`src/rtl/iob_clint_tick_gen.sv`:
```
// ---------------------------------------------------------------------------
// iob_clint_tick_gen
//
// Produces the single-cycle timebase tick that advances the CLINT mtime
// counter. The tick source is either a programmable divider on clk or rising
// edges of the asynchronous rt_clk after synchronisation. A small
// memory-mapped register bus (valid/ready, same protocol as the CLINT)
// exposes the control, divisor and emitted-tick count registers.
//
// Ports:
//   clk      system clock
//   rst      asynchronous reset, active-low
//   rt_clk   real-time clock, asynchronous to clk
//   valid    bus request
//   address  byte address (registers decoded on address[3:2])
//   wdata    write data
//   wstrb    write strobes; any bit set performs a full-word write
//   rdata    registered read data, valid while ready is high
//   ready    bus acknowledge, one cycle after valid
//   tick     one-clk timebase pulse to the CLINT mtime increment
//
// Register map:
//   0x0 CTRL     [0] enable, [1] src_sel (0 = clk divider, 1 = rt_clk edges)
//   0x4 DIV      [DIV_W-1:0] divisor, 0 behaves as 1
//   0x8 TICK_CNT 32-bit count of emitted ticks, writable, wraps
//   0xC reserved, reads 0, writes ignored
// ---------------------------------------------------------------------------
module iob_clint_tick_gen #(
  parameter int unsigned ADDR_W      = 4,
  parameter int unsigned DATA_W      = 32,
  parameter int unsigned SYNC_STAGES = 2,
  parameter int unsigned DIV_W       = 16,
  parameter int unsigned DEFAULT_DIV = 1000
) (
  input  logic                  clk,
  input  logic                  rst,
  input  logic                  rt_clk,
  input  logic                  valid,
  input  logic [ADDR_W-1:0]     address,
  input  logic [DATA_W-1:0]     wdata,
  input  logic [DATA_W/8-1:0]   wstrb,
  output logic [DATA_W-1:0]     rdata,
  output logic                  ready,
  output logic                  tick
);

  typedef enum logic [1:0] {
    REG_CTRL     = 2'd0,
    REG_DIV      = 2'd1,
    REG_TICK_CNT = 2'd2,
    REG_RSVD     = 2'd3
  } reg_sel_e;

  // Registers
  logic [SYNC_STAGES-1:0] sync_q;
  logic                   prev_q;
  logic                   en_q,       en_d;
  logic                   src_q,      src_d;
  logic [DIV_W-1:0]       div_q,      div_d;
  logic [31:0]            tick_cnt_q, tick_cnt_d;
  logic [DIV_W-1:0]       cnt_q,      cnt_d;
  logic                   tick_q,     tick_d;
  logic                   ready_q;
  logic [DATA_W-1:0]      rdata_q,    rdata_d;

  // Decode
  reg_sel_e         sel;
  logic             wr_en;
  logic             ctrl_wr;
  logic             div_wr;
  logic             tick_cnt_wr;
  logic             sync_out;
  logic             rise;
  logic             evt;
  logic [DIV_W-1:0] last_cnt;
  logic             unused_addr;

  assign sel         = reg_sel_e'(address[3:2]);
  assign wr_en       = valid & (|wstrb);
  assign ctrl_wr     = wr_en & (sel == REG_CTRL);
  assign div_wr      = wr_en & (sel == REG_DIV);
  assign tick_cnt_wr = wr_en & (sel == REG_TICK_CNT);
  assign unused_addr = ^address[1:0];

  assign sync_out = sync_q[SYNC_STAGES-1];
  assign rise     = sync_out & ~prev_q;
  assign evt      = en_q & (src_q ? rise : 1'b1);

  // Divisor 0 is treated as 1, so the terminal count is 0 in both cases.
  assign last_cnt = (div_q == '0) ? '0 : div_q - DIV_W'(1);

  always_comb begin
    en_d       = en_q;
    src_d      = src_q;
    div_d      = div_q;
    tick_cnt_d = tick_cnt_q;
    cnt_d      = cnt_q;
    tick_d     = 1'b0;
    rdata_d    = '0;

    if (ctrl_wr) begin
      en_d  = wdata[0];
      src_d = wdata[1];
    end
    if (div_wr) begin
      div_d = wdata[DIV_W-1:0];
    end

    // A write on the same edge as a counted tick takes priority.
    if (tick_cnt_wr) begin
      tick_cnt_d = wdata[31:0];
    end else if (tick_q) begin
      tick_cnt_d = tick_cnt_q + 32'd1;
    end

    // Reconfiguration restarts the division and drops any coincident event.
    if (ctrl_wr || div_wr || !en_q) begin
      cnt_d = '0;
    end else if (evt) begin
      if (cnt_q == last_cnt) begin
        cnt_d  = '0;
        tick_d = 1'b1;
      end else begin
        cnt_d = cnt_q + DIV_W'(1);
      end
    end

    if (valid) begin
      case (sel)
        REG_CTRL:     rdata_d[1:0]       = {src_q, en_q};
        REG_DIV:      rdata_d[DIV_W-1:0] = div_q;
        REG_TICK_CNT: rdata_d[31:0]      = tick_cnt_q;
        default:      rdata_d            = '0;
      endcase
    end
  end

  always_ff @(posedge clk or negedge rst) begin
    if (!rst) begin
      sync_q     <= '0;
      prev_q     <= 1'b0;
      en_q       <= 1'b1;
      src_q      <= 1'b0;
      div_q      <= DIV_W'(DEFAULT_DIV);
      tick_cnt_q <= '0;
      cnt_q      <= '0;
      tick_q     <= 1'b0;
      ready_q    <= 1'b0;
      rdata_q    <= '0;
    end else begin
      // The synchroniser and edge detector run regardless of enable so that
      // enabling never observes a stale edge.
      sync_q     <= {sync_q[SYNC_STAGES-2:0], rt_clk};
      prev_q     <= sync_out;
      en_q       <= en_d;
      src_q      <= src_d;
      div_q      <= div_d;
      tick_cnt_q <= tick_cnt_d;
      cnt_q      <= cnt_d;
      tick_q     <= tick_d;
      ready_q    <= valid;
      rdata_q    <= rdata_d;
    end
  end

  assign tick  = tick_q;
  assign ready = ready_q;
  assign rdata = rdata_q;

endmodule

```
`config.mk`:
```
export PLATFORM = asap7
export DESIGN_NAME = iob_clint_tick_gen
export DESIGN_NICKNAME = d
export VERILOG_FILES = /design/src/rtl/iob_clint_tick_gen.sv
export SDC_FILE = /design/constraint.sdc
export NUM_CORES = 1
export LEC_CHECK = 0
export BUFFER_PORTS_ARGS = -buffer_cell BUFx2_ASAP7_75t_R
export CAP_MARGIN = 20
export CORE_ASPECT_RATIO = 1.25
export CORE_MARGIN = 2.5
export CORE_UTILIZATION = 50
export CORNER = BC
export CTS_CLUSTER_SIZE = 25
export DETAILED_ROUTE_END_ITERATION = 10
export PLACE_DENSITY_LB_ADDON = 0.1
export SLEW_MARGIN = 5
export SYNTH_ARGS = -nofsm -noshare
export SYNTH_HDL_FRONTEND = slang
export SYNTH_SLANG_ARGS = --single-unit
```
`constraint.sdc`:
```
# times in ps, capacitances in fF
create_clock -name clk -period 540 [get_ports clk]
set_input_delay 81 -clock clk [delete_from_list [all_inputs] [get_ports clk]]
set_output_delay 81 -clock clk [all_outputs]
set_load 1 [all_outputs]
```
==> results of run 1 <==
==> cells in the mapped netlist, drive strengths merged <==
cell type	instances	area share, %
OA211	6	0.78
TIEHI	1	0.049
AO22	5	0.73
OA221	1	0.26
AO21	65	6.4
OR4	14	1.6
BUF	42	3.5
OAI21	21	2.7
AOI211	4	0.78
OAI22	16	2.6
OR2	24	2.4
OA21	8	0.91
AND5	8	1.2
AO32	5	0.65
AO31	1	0.26
NOR3	6	1.1
XNOR2	13	2.3
NOR2	51	5.0
OR5	10	1.3
OA222	1	0.20
AND4	10	1.1
AOI21	14	1.8
OR3	23	2.3
DFFASRHQN	103	44
NAND3	3	0.54
AOI221	1	0.23
AND2	28	2.7
AND3	35	3.4
INV	66	3.2
AO221	10	1.6
XOR2	10	1.8
NAND2	28	2.7
==> sequential cells by signal (all words and copies together) (netlist names) <==
signal and flops:
div_q 16, sync_q 2, tick 1, rdata 32
cnt_q 16, tick_cnt_q 32, src_q 1, prev_q 1
en_q 1, ready 1
==> report_power, final <==
part           leakage (nW)  internal, mW  switching, mW
Clock                  1.30        0.0655         0.0985
Combinational          34.5         0.109          0.100
Sequential             11.2         0.243         0.0524
Total                  47.0         0.418          0.251
==> worst max-delay path by stage <==
stage                  start              to  slack (ps)  cells past startpoint
3_5_place_dp        div_q[4]        cnt_q[2]         167                      8
4_1_cts             div_q[4]        cnt_q[2]         165                      8
2_1_floorplan  tick_cnt_q[2]  tick_cnt_q[31]         218                      8
5_1_grt             div_q[4]        cnt_q[2]         151                      8
3_3_place_gp        div_q[4]        cnt_q[2]         172                      8
6_report            div_q[4]        cnt_q[2]         162                      8
==> cells in the final DEF (no fill, tap or decap), types with 2 or more instances in the layout <==
cell,count
DFFASRHQNx1,103
TIEHIx1,103
BUFx2,75
INVx1,66
AO21x1,65
NOR2x1,51
AND3x1,35
NAND2x1,28
AND2x2,28
OR2x2,24
OR3x1,23
OAI21x1,21
OAI22x1,16
AOI21x1,14
OR4x1,14
XNOR2x2,13
AND4x1,10
XOR2x2,10
AO221x1,10
OR5x1,10
BUFx4,9
OA21x2,8
AND5x1,7
OA211x2,6
NOR3x1,6
AO32x1,5
AO22x1,5
AOI211x1,4
NAND3x1,3
CKINVDCx5p33,2
==> kinds of logic after synthesis <==
| family | Yosys count | share of synthesized area, % |
|---|---|---|
| other | 1 | 0.04896 |
| and+or+nand+nor | 240 | 25.41 |
| buffers and inverters | 108 | 6.708 |
| xor gates and xnor gates | 23 | 4.129 |
| AOI/OAI and AO/OA | 158 | 19.99 |
| DFF | 103 | 43.71 |
==> stage by stage <==
step / instances / instance area, sq um
finish: 892 / 101.6
global route: 892 / 101.6
CTS: 892 / 101.6
detailed placement: 878 / 99.54
global placement: 878 / 99.54
floorplan: 735 / 93.79
==> critical path: stages, from the launching register on <==
cell         delay [ps]
DFFASRHQNx1          72
AND3x1               45
AND4x1               56
NAND2x1              42
AND3x1               25
OR5x1                34
OR5x1                44
OA211x2              35
AO21x1               16
==> cell type report <==
type                    count  area [sq um]
multi-input cells         421         44.25
clock buffers              11         1.327
well taps                 108         3.149
fillers                   976         71.63
inverters                  66         2.887
flip-flops and latches    103         39.05
clock inverters             3        0.7144
tie cells                 103         4.505
repair buffers             77         5.701
==> per-layer routing <==
layer	wire (um)	vias up	track usage, %
M1	-	2380	-
M2	607	3470	12.61
M3	976	323	14.63
M4	185	61	2.812
M5	94	0	2.717
M6	0	0	0
M7	0	-	0
==> out/metrics.cfg, run 1 <==
[status]
outcome=finished clean

[grt]
grt_pass1_wl_um=2932
grtUsageTotal_pct=6.736
overflow=0
grt_pass1_vias=5852
grt_max_degree=64

[timing]
rsz0062_at_grt=no
setup_viol=0
slew_viol_final=0
whs_ps=27.27
skew_ps=3.997
max_freq_mhz=2646
worstMarginPinSlew_ps=193.9
slew_headroom_pct=39.40
min_period_ps=378.0
fin_ws_ps=162.0
hold_viol=0
fin_crit_sh_pct=70.00
fin_setup_tns_ps=0

[clock_network]
cts-root-buf=BUFx4
postCtsSetupBuffers=0
cts_sinks=103
ctsResizeCount=0
cts_hold_buf=0
clk_latency_ps=51
htreeDepth=3
numCtsBuffers=9
path_clk_slew_ps=22
cts_tree=built
ctsLongestPathBuffers=2

[finish]
n_antenna_cell=0
drive_above_1_share_pct=23.47
utilization_pct=58.64
syn2layout_area_growth_pct=13.71
layout.nets=825

[logic_synthesis]
synth.distinct_cells=34
syn_area_sq_um=89.33
seq_area_frac_synth_pct=43.71
syn_inst=633
synth_seq_cells=103
synth_area_per_cell_sq_um=0.1411
yosysWarningCount=1

[placement]
io_buffers=75
preCtsSetupSlack_ps=167.2
dp_hpwl_um=1413
place_congestion=0.5279

[pwr]
ir_drop_mv=1.793
leakage_nw=47.01
p_per_area_nw_per_um2=6587
power.total_mw=0.6691

[hold_path]
min_path_cells=1
hold_end=sync_q[0]
min_from=rt_clk
min_path_type=in -> reg

[routing]
wl_per_cell_um=2.089
via_per_inst=6.989
drtPass1Iterations=4
wl_um=1863
drc=0
via_count=6234
drtAntennaViolNets=0
drt_iter0_drc=152

[setup_path]
setup.worst_path.start_class=flop
cp-end-kind=flop
cp.arrival_ps=425
ff2ff_setup_slack_ps=162
reg2reg_to=cnt_q[2]
r2r-start=div_q[4]
critical_path_required_ps=587
crit_type=reg -> reg
path_max_fanout=12
rr_worst_depth=8

[die]
io_pins=78
fp.dieW_um=16.96
core_sq_um=173.2
start_util_pct=51.57
core.rowCount=54
die_h_um=19.94
dieArea_sq_um=338.2

[flow_run]
cap_violations=0

Power figures use the tool's default switching activity.
==> run 2: changes to the inputs <==
--- a/config.mk
+++ b/config.mk
@@ -5,6 +5,7 @@
 export SDC_FILE = /design/constraint.sdc
 export NUM_CORES = 1
 export LEC_CHECK = 0
+export ABC_AREA = 1
 export BUFFER_PORTS_ARGS = -buffer_cell BUFx2_ASAP7_75t_R
 export CAP_MARGIN = 20
 export CORE_ASPECT_RATIO = 1.25
==> constraint.sdc (replaced) <==
# times in ps, capacitances in fF
create_clock -name clk -period 320 [get_ports clk]
set_input_delay 48 -clock clk [delete_from_list [all_inputs] [get_ports clk]]
set_output_delay 48 -clock clk [all_outputs]
set_load 1 [all_outputs]
==> out/metrics.cfg, run 2 <==
[setup_path]
reg2reg_to=cnt_q[14]  ; was cnt_q[2]
worstPathCellList=NAND2x2 > NOR2x2 > NAND2x2 > NOR2x2 > NAND2x2 > BUFx3 > NAND2x1 > XOR2x2 > NAND2x1 > NOR2x1 > NAND2x1 > OAI21x1 > BUFx6f > OAI21x1  ; was AND3x1 > AND4x1 > NAND2x1 > AND3x1 > OR5x1 > OR5x1 > OA211x2 > AO21x1
crit_end=cnt_q[14]  ; was cnt_q[2]
cp.arrival_ps=335  ; was 425 ps
r2r-start=div_q[1]  ; was div_q[4]
cpMaxStageDelayCell=DFFASRHQNx1  ; unchanged
crit_type=reg -> reg  ; unchanged
cp-end-kind=flop  ; unchanged
crit_buf_inv=2  ; was 0
critical_path_required_ps=357  ; was 587 ps
setup.worst_path.start_class=flop  ; unchanged
cp_slowest_stage_delay_ps=56  ; was 72 ps
cp-startpoint=div_q[1]  ; was div_q[4]
ff2ff_setup_slack_ps=22  ; was 162 ps
cpLargestDelayFamily=simple AND/OR/NAND/NOR gates  ; unchanged
path_max_fanout=16  ; was 12
crit_cells=14  ; was 8
rr_worst_depth=14  ; was 8

[clock_network]
cts_sinks=103  ; unchanged
htreeDepth=3  ; unchanged
numCtsBuffers=9  ; unchanged
clk_latency_ps=51  ; about the same
cts_tree=built  ; unchanged
cts-root-buf=BUFx4  ; unchanged
ctsLongestPathBuffers=2  ; unchanged
ctsResizeCount=0  ; unchanged
path_clk_slew_ps=23  ; was 22 ps

[die]
die_h_um=20.27  ; was 19.94 um
start_util_pct=51.70  ; was 51.57%
fp.dieW_um=17.22  ; was 16.96 um
io_pins=78  ; unchanged
core_sq_um=180.4  ; was 173.2 sq um
core.rowCount=55  ; was 54
dieArea_sq_um=349.0  ; was 338.2 sq um

[logic_synthesis]
synth_top_area_share_pct=41.86  ; was 43.71%
ys.flop_type=DFFASRHQNx1  ; unchanged
syn_area_sq_um=93.28  ; was 89.33 sq um
synthMostInstantiatedCell=INVx1  ; was DFFASRHQNx1
syn_inst=683  ; was 633
yosys-top-cells-area=DFFASRHQNx1, XOR2x2, NAND2x1  ; was DFFASRHQNx1, AO21x1, NOR2x1
async_reset_ff_share_pct=100.0  ; unchanged
yosysWarningCount=1  ; unchanged
synth_area_per_cell_sq_um=0.1366  ; was 0.1411 sq um
synth_top_cell_by_area=DFFASRHQNx1  ; unchanged
ys_top_cells_by_count=INVx1, DFFASRHQNx1, NAND2x1  ; was DFFASRHQNx1, INVx1, AO21x1
synth.distinct_cells=33  ; was 34
seq_area_frac_synth_pct=41.86  ; was 43.71%
synth_seq_cells=103  ; unchanged

[finish]
layout.nets=916  ; was 825
fillers=1006  ; was 976
final_common_cell=INVx1
final_area_sq_um=108.4  ; was 101.6 sq um
utilization_pct=60.06  ; was 58.64%
layout_common_cells=INVx1, DFFASRHQNx1, TIEHIx1, NAND2x1, BUFx2  ; was DFFASRHQNx1, TIEHIx1, BUFx2, INVx1, AO21x1
syn2layout_area_growth_pct=16.16  ; was 13.71%
multiInputGateArea_sq_um=46.57  ; was 44.25 sq um
regArea_sq_um=39.05  ; unchanged
drive_above_1_share_pct=22.35  ; was 23.47%
n_antenna_cell=0  ; unchanged

[routing]
wl_per_cell_um=1.997  ; was 2.089 um
drtAntennaViolNets=0  ; unchanged
wl_m2_um=613  ; was 607 um
drt_iter0_drc=134  ; was 152
wl_m4_um=154  ; was 185 um
drc=0  ; unchanged
wl_um=1971  ; was 1863 um
wl_m3_um=1102  ; was 976 um
via_count=6495  ; was 6234
via_per_inst=6.581  ; was 6.989
drtPass1Iterations=4  ; unchanged

[timing]
skew_ps=4.705  ; was 3.997 ps
fin_ws_ps=21.55  ; was 162.0 ps
fin_crit_sh_pct=93.26  ; was 70.00%
rsz0062_at_grt=no  ; unchanged
max_freq_mhz=3351  ; was 2646 MHz
min_period_ps=298.4  ; was 378.0 ps
hold_viol=0  ; unchanged
fin_setup_tns_ps=0  ; unchanged
slew_headroom_pct=49.74  ; was 39.40%
setup_viol=0  ; unchanged
worstMarginPinSlew_ps=160.8  ; was 193.9 ps
slew_viol_final=0  ; unchanged

[placement]
preCtsSetupSlack_ps=12.09  ; was 167.2 ps
place_congestion=0.5434  ; was 0.5279
io_buffers=75  ; unchanged
dpl_cell_area_sq_um=105.9  ; was 99.54 sq um
dp_hpwl_um=1585  ; was 1413 um

[grt]
grt_max_degree=47  ; was 64
grt_pass1_wl_um=3105  ; was 2932 um
grt_pass1_vias=6261  ; was 5852
overflow=0  ; unchanged
grtUsageTotal_pct=6.816  ; was 6.736%

[pwr]
ir_drop_mv=3.214  ; was 1.793 mV
p_per_area_nw_per_um2=11280  ; was 6587 nW/um^2
power.total_mw=1.222  ; was 0.6691 mW
leakage_nw=52.51  ; was 47.01 nW

[flow_run]
cap_violations=0  ; unchanged

[status]
outcome=finished clean  ; unchanged

[hold_path]
min_path_type=in -> reg  ; unchanged

run 2: area by class of cell:
type | count | area share [%]
Clock buffer | 12 | 1.198
Clock inverter | 4 | 0.3229
Inverter | 123 | 4.965
Multi-Input combinational cell | 429 | 42.98
Sequential cell | 103 | 36.03
Tap cell | 110 | 2.960
Tie cell | 103 | 4.158
Timing Repair Buffer | 103 | 7.387
run 2: kinds of logic after synthesis:
family | share of synthesized area [%]
and+or+nand+nor | 22.57
AOI/OAI and AO/OA | 19.27
buffers and inverters | 8.174
DFF | 41.86
xor gates and xnor gates | 8.081
other | 0.04689
run 2: through the flow:
step	hold slack, ps	std cells
global route	2.965	987
detailed placement	31.67	961
finish	6.673	987
global placement	31.65	961
floorplan	22.21	785
CTS	5.228	979
run 2: metal layers:
metal / GRT usage (%) / vias up
M1: - / 2516
M2: 12.09 / 3589
M3: 16.00 / 303
M4: 2.368 / 79
M5: 2.353 / 6
M6: 0 / 2
M7: 0 / -
run 2: timing repair:
item	in CTS	in global routing
setup endpoints to repair	0	16
setup buffers	0	8
hold buffers	2	0
endpoints found under the hold margin	2	0
run 2: where the power goes:
part	internal, mW	switching [mW]	leakage [nW]
logic	0.215	0.272	40.1
clock network	0.105	0.167	1.26
registers	0.413	0.0498	11.1
run 2: worst min path at each step:
stage	depth (start not counted)	from	slack (ps)	end
final	2	rt_clk	7	sync_q[0]
after global routing	2	valid	3	ready
after CTS	2	rt_clk	5	sync_q[0]
after detailed placement	1	sync_q[0]	32	sync_q[1]
after global placement	1	sync_q[0]	32	sync_q[1]
after floorplan	0	rst	22	div_q[3]
==> run 3: changes to the inputs <==
--- a/config.mk
+++ b/config.mk
@@ -12,9 +12,10 @@
 export CORE_MARGIN = 2.5
 export CORE_UTILIZATION = 50
 export CORNER = BC
-export CTS_CLUSTER_SIZE = 25
+export CTS_CLUSTER_SIZE = 12
 export DETAILED_ROUTE_END_ITERATION = 10
 export PLACE_DENSITY_LB_ADDON = 0.1
+export REMOVE_ABC_BUFFERS = 1
 export SLEW_MARGIN = 5
 export SYNTH_ARGS = -nofsm -noshare
 export SYNTH_HDL_FRONTEND = slang
==> out/metrics.cfg, run 3 (same netlist as run 2, synthesis figures left out) <==
[setup_path]
cp-end-kind=flop  ; unchanged
cp.arrival_ps=342  ; was 335 ps
cp_slowest_stage_delay_ps=56  ; about the same
path_max_fanout=16  ; unchanged
cpLargestDelayFamily=simple AND/OR/NAND/NOR gates  ; unchanged
cpMaxStageDelayCell=DFFASRHQNx1  ; unchanged
crit_buf_inv=2  ; unchanged
critical_path_required_ps=357  ; about the same
crit_type=reg -> reg  ; unchanged
worstPathCellList=NAND2x2 > NOR2x2 > NAND2x2 > NOR2x2 > NAND2x2 > BUFx6f > NAND2x1 > XOR2x2 > NAND2x1 > NOR2x1 > NAND2x1 > OAI21x1 > BUFx6f > OAI21x1  ; was NAND2x2 > NOR2x2 > NAND2x2 > NOR2x2 > NAND2x2 > BUFx3 > NAND2x1 > XOR2x2 > NAND2x1 > NOR2x1 > NAND2x1 > OAI21x1 > BUFx6f > OAI21x1
setup.worst_path.start_class=flop  ; unchanged

[timing]
rsz0062_at_grt=no  ; unchanged
slew_headroom_pct=46.96  ; was 49.74%
worstMarginPinSlew_ps=169.7  ; was 160.8 ps
whs_ps=5.006  ; was 6.673 ps
slew_viol_final=0  ; unchanged
hold_viol=0  ; unchanged
fin_setup_tns_ps=0  ; unchanged
fin_ws_ps=15.19  ; was 21.55 ps
min_period_ps=304.8  ; was 298.4 ps
max_freq_mhz=3281  ; was 3351 MHz
setup_viol=0  ; unchanged
fin_crit_sh_pct=95.25  ; was 93.26%
skew_ps=4.696  ; was 4.705 ps

[finish]
n_antenna_cell=0  ; unchanged
final_area_sq_um=108.1  ; was 108.4 sq um
layout.nets=911  ; was 916
final_common_cell=INVx1  ; unchanged
syn2layout_area_growth_pct=15.83  ; was 16.16%
layout_common_cells=INVx1, DFFASRHQNx1, TIEHIx1, NAND2x1, BUFx2  ; unchanged
utilization_pct=59.89  ; was 60.06%
drive_above_1_share_pct=21.90  ; was 22.35%
instances_no_fill=982  ; was 987

[placement]
dp_hpwl_um=1576  ; was 1585 um
place_congestion=0.5509  ; was 0.5434
dpl.cell_count=965  ; was 961
dpl_cell_area_sq_um=106.3  ; was 105.9 sq um
io_buffers=75  ; unchanged
preCtsSetupSlack_ps=22.05  ; was 12.09 ps

[routing]
via_per_inst=6.623  ; was 6.581
drc=0  ; unchanged
drtAntennaViolNets=0  ; unchanged
drtPass1Iterations=4  ; unchanged
wl_per_cell_um=2.002  ; was 1.997 um
drt_iter0_drc=150  ; was 134
wl_m2_um=610  ; was 613 um
wl_m4_um=174  ; was 154 um
via_count=6504  ; was 6495
wl_m3_um=1090  ; was 1102 um
wl_um=1966  ; was 1971 um

[grt]
grtUsageTotal_pct=6.842  ; was 6.816%
grt_pass1_wl_um=3114  ; was 3105 um
grt_max_degree=44  ; was 47
overflow=0  ; unchanged
grt_pass1_vias=6225  ; was 6261

[pwr]
p_switching_mw=0.4902  ; was 0.4896 mW
power.share.combinational_pct=40.7  ; was 39.9%
clkPwrFrac_pct=21.2  ; was 22.3%
p_per_area_nw_per_um2=11190  ; was 11280 nW/um^2
power.total_mw=1.209  ; was 1.222 mW
swShare_pct=40.55  ; was 40.06%
p_int_mw=0.7186  ; was 0.7323 mW
ir_drop_mv=2.851  ; was 3.214 mV
seq_power_share_pct=38.0  ; was 37.9%
leakage_nw=51.72  ; was 52.51 nW

[die]
die_h_um=20.27  ; unchanged
core.rowCount=55  ; unchanged
io_pins=78  ; unchanged
core_sq_um=180.4  ; unchanged
fp.dieW_um=17.22  ; unchanged
dieArea_sq_um=349.0  ; unchanged
start_util_pct=51.70  ; unchanged

[clock_network]
cts_sinks=103  ; unchanged
cts-root-buf=BUFx4  ; unchanged
ctsLongestPathBuffers=2  ; unchanged
ctsResizeCount=0  ; unchanged
cts_tree=built  ; unchanged
clk_latency_ps=51  ; about the same
numCtsBuffers=9  ; unchanged
htreeDepth=3  ; unchanged
path_clk_slew_ps=23  ; about the same

[status]
outcome=finished clean  ; unchanged

[hold_path]
min_path_type=in -> reg  ; unchanged

[flow_run]
cap_violations=0  ; unchanged

## run 3: cell count changes in the layout (fill, tap and decap cells not counted)
cell	before	now
BUFx3	24	19
INVx4	4	0
INVx3	0	2
BUFx12	1	0
BUFx6f	2	3
CKINVDCx5p33	0	1
INVx5	0	1
## run 3: path summary, 6_finish.rpt
check	from	end	slack, ps	cells after the start
max in group asynchronous	rst	tick_cnt_q[4]	200	2
worst max-delay path	div_q[1]	cnt_q[13]	15	14
min in group asynchronous	rst	rdata[11]	16	1
worst min register to register	sync_q[0]	sync_q[1]	31	1
worst max register to register	div_q[1]	cnt_q[13]	15	14
worst min-delay path	rt_clk	sync_q[0]	5	2
## run 3: worst reg2reg max path, stage by stage, from the launching register on
cell and delay, ps:
DFFASRHQNx1 56, NAND2x2 22, NOR2x2 16, NAND2x2 19, NOR2x2 19, NAND2x2 23, BUFx6f 22, NAND2x1 13
XOR2x2 23, NAND2x1 9, NOR2x1 10, NAND2x1 11, OAI21x1 9, BUFx6f 21, OAI21x1 18
## run 3: layer usage
metal  part of all wire, %  vias to the layer above  GRT usage, %
M1                       -                     2506             -
M2                      31                     3603         12.45
M6                       0                        0             0
M3                      55                      331         15.64
M5                     4.6                        0         2.353
M7                       0                        -             0
M4                     8.9                       64         2.579
## run 3: timing repair
item,CTS,global route
endpoints found under the hold margin,1,0
setup buffers,0,0
hold buffers,1,0
## run 3: cell type report
type	count	area, sq um
multi-input combinational	429	46.57
sequential	103	39.05
timing repair buffer	98	7.640
clock inverter	4	0.5686
inverter	123	5.380
tie	103	4.505
fill	1004	72.38
tap	110	3.208
clock buffer	12	1.137
## run 3: power groups by stage
stage / sequential [mW] / combinational (mW) / clock, mW
6_report: 0.460 / 0.492 / 0.257
5_1_grt: 0.464 / 0.516 / 0.273
2_1_floorplan: 0.472 / 0.398 / 0
3_3_place_gp: 0.470 / 0.485 / 0
3_5_place_dp: 0.472 / 0.492 / 0
4_1_cts: 0.461 / 0.493 / 0.260
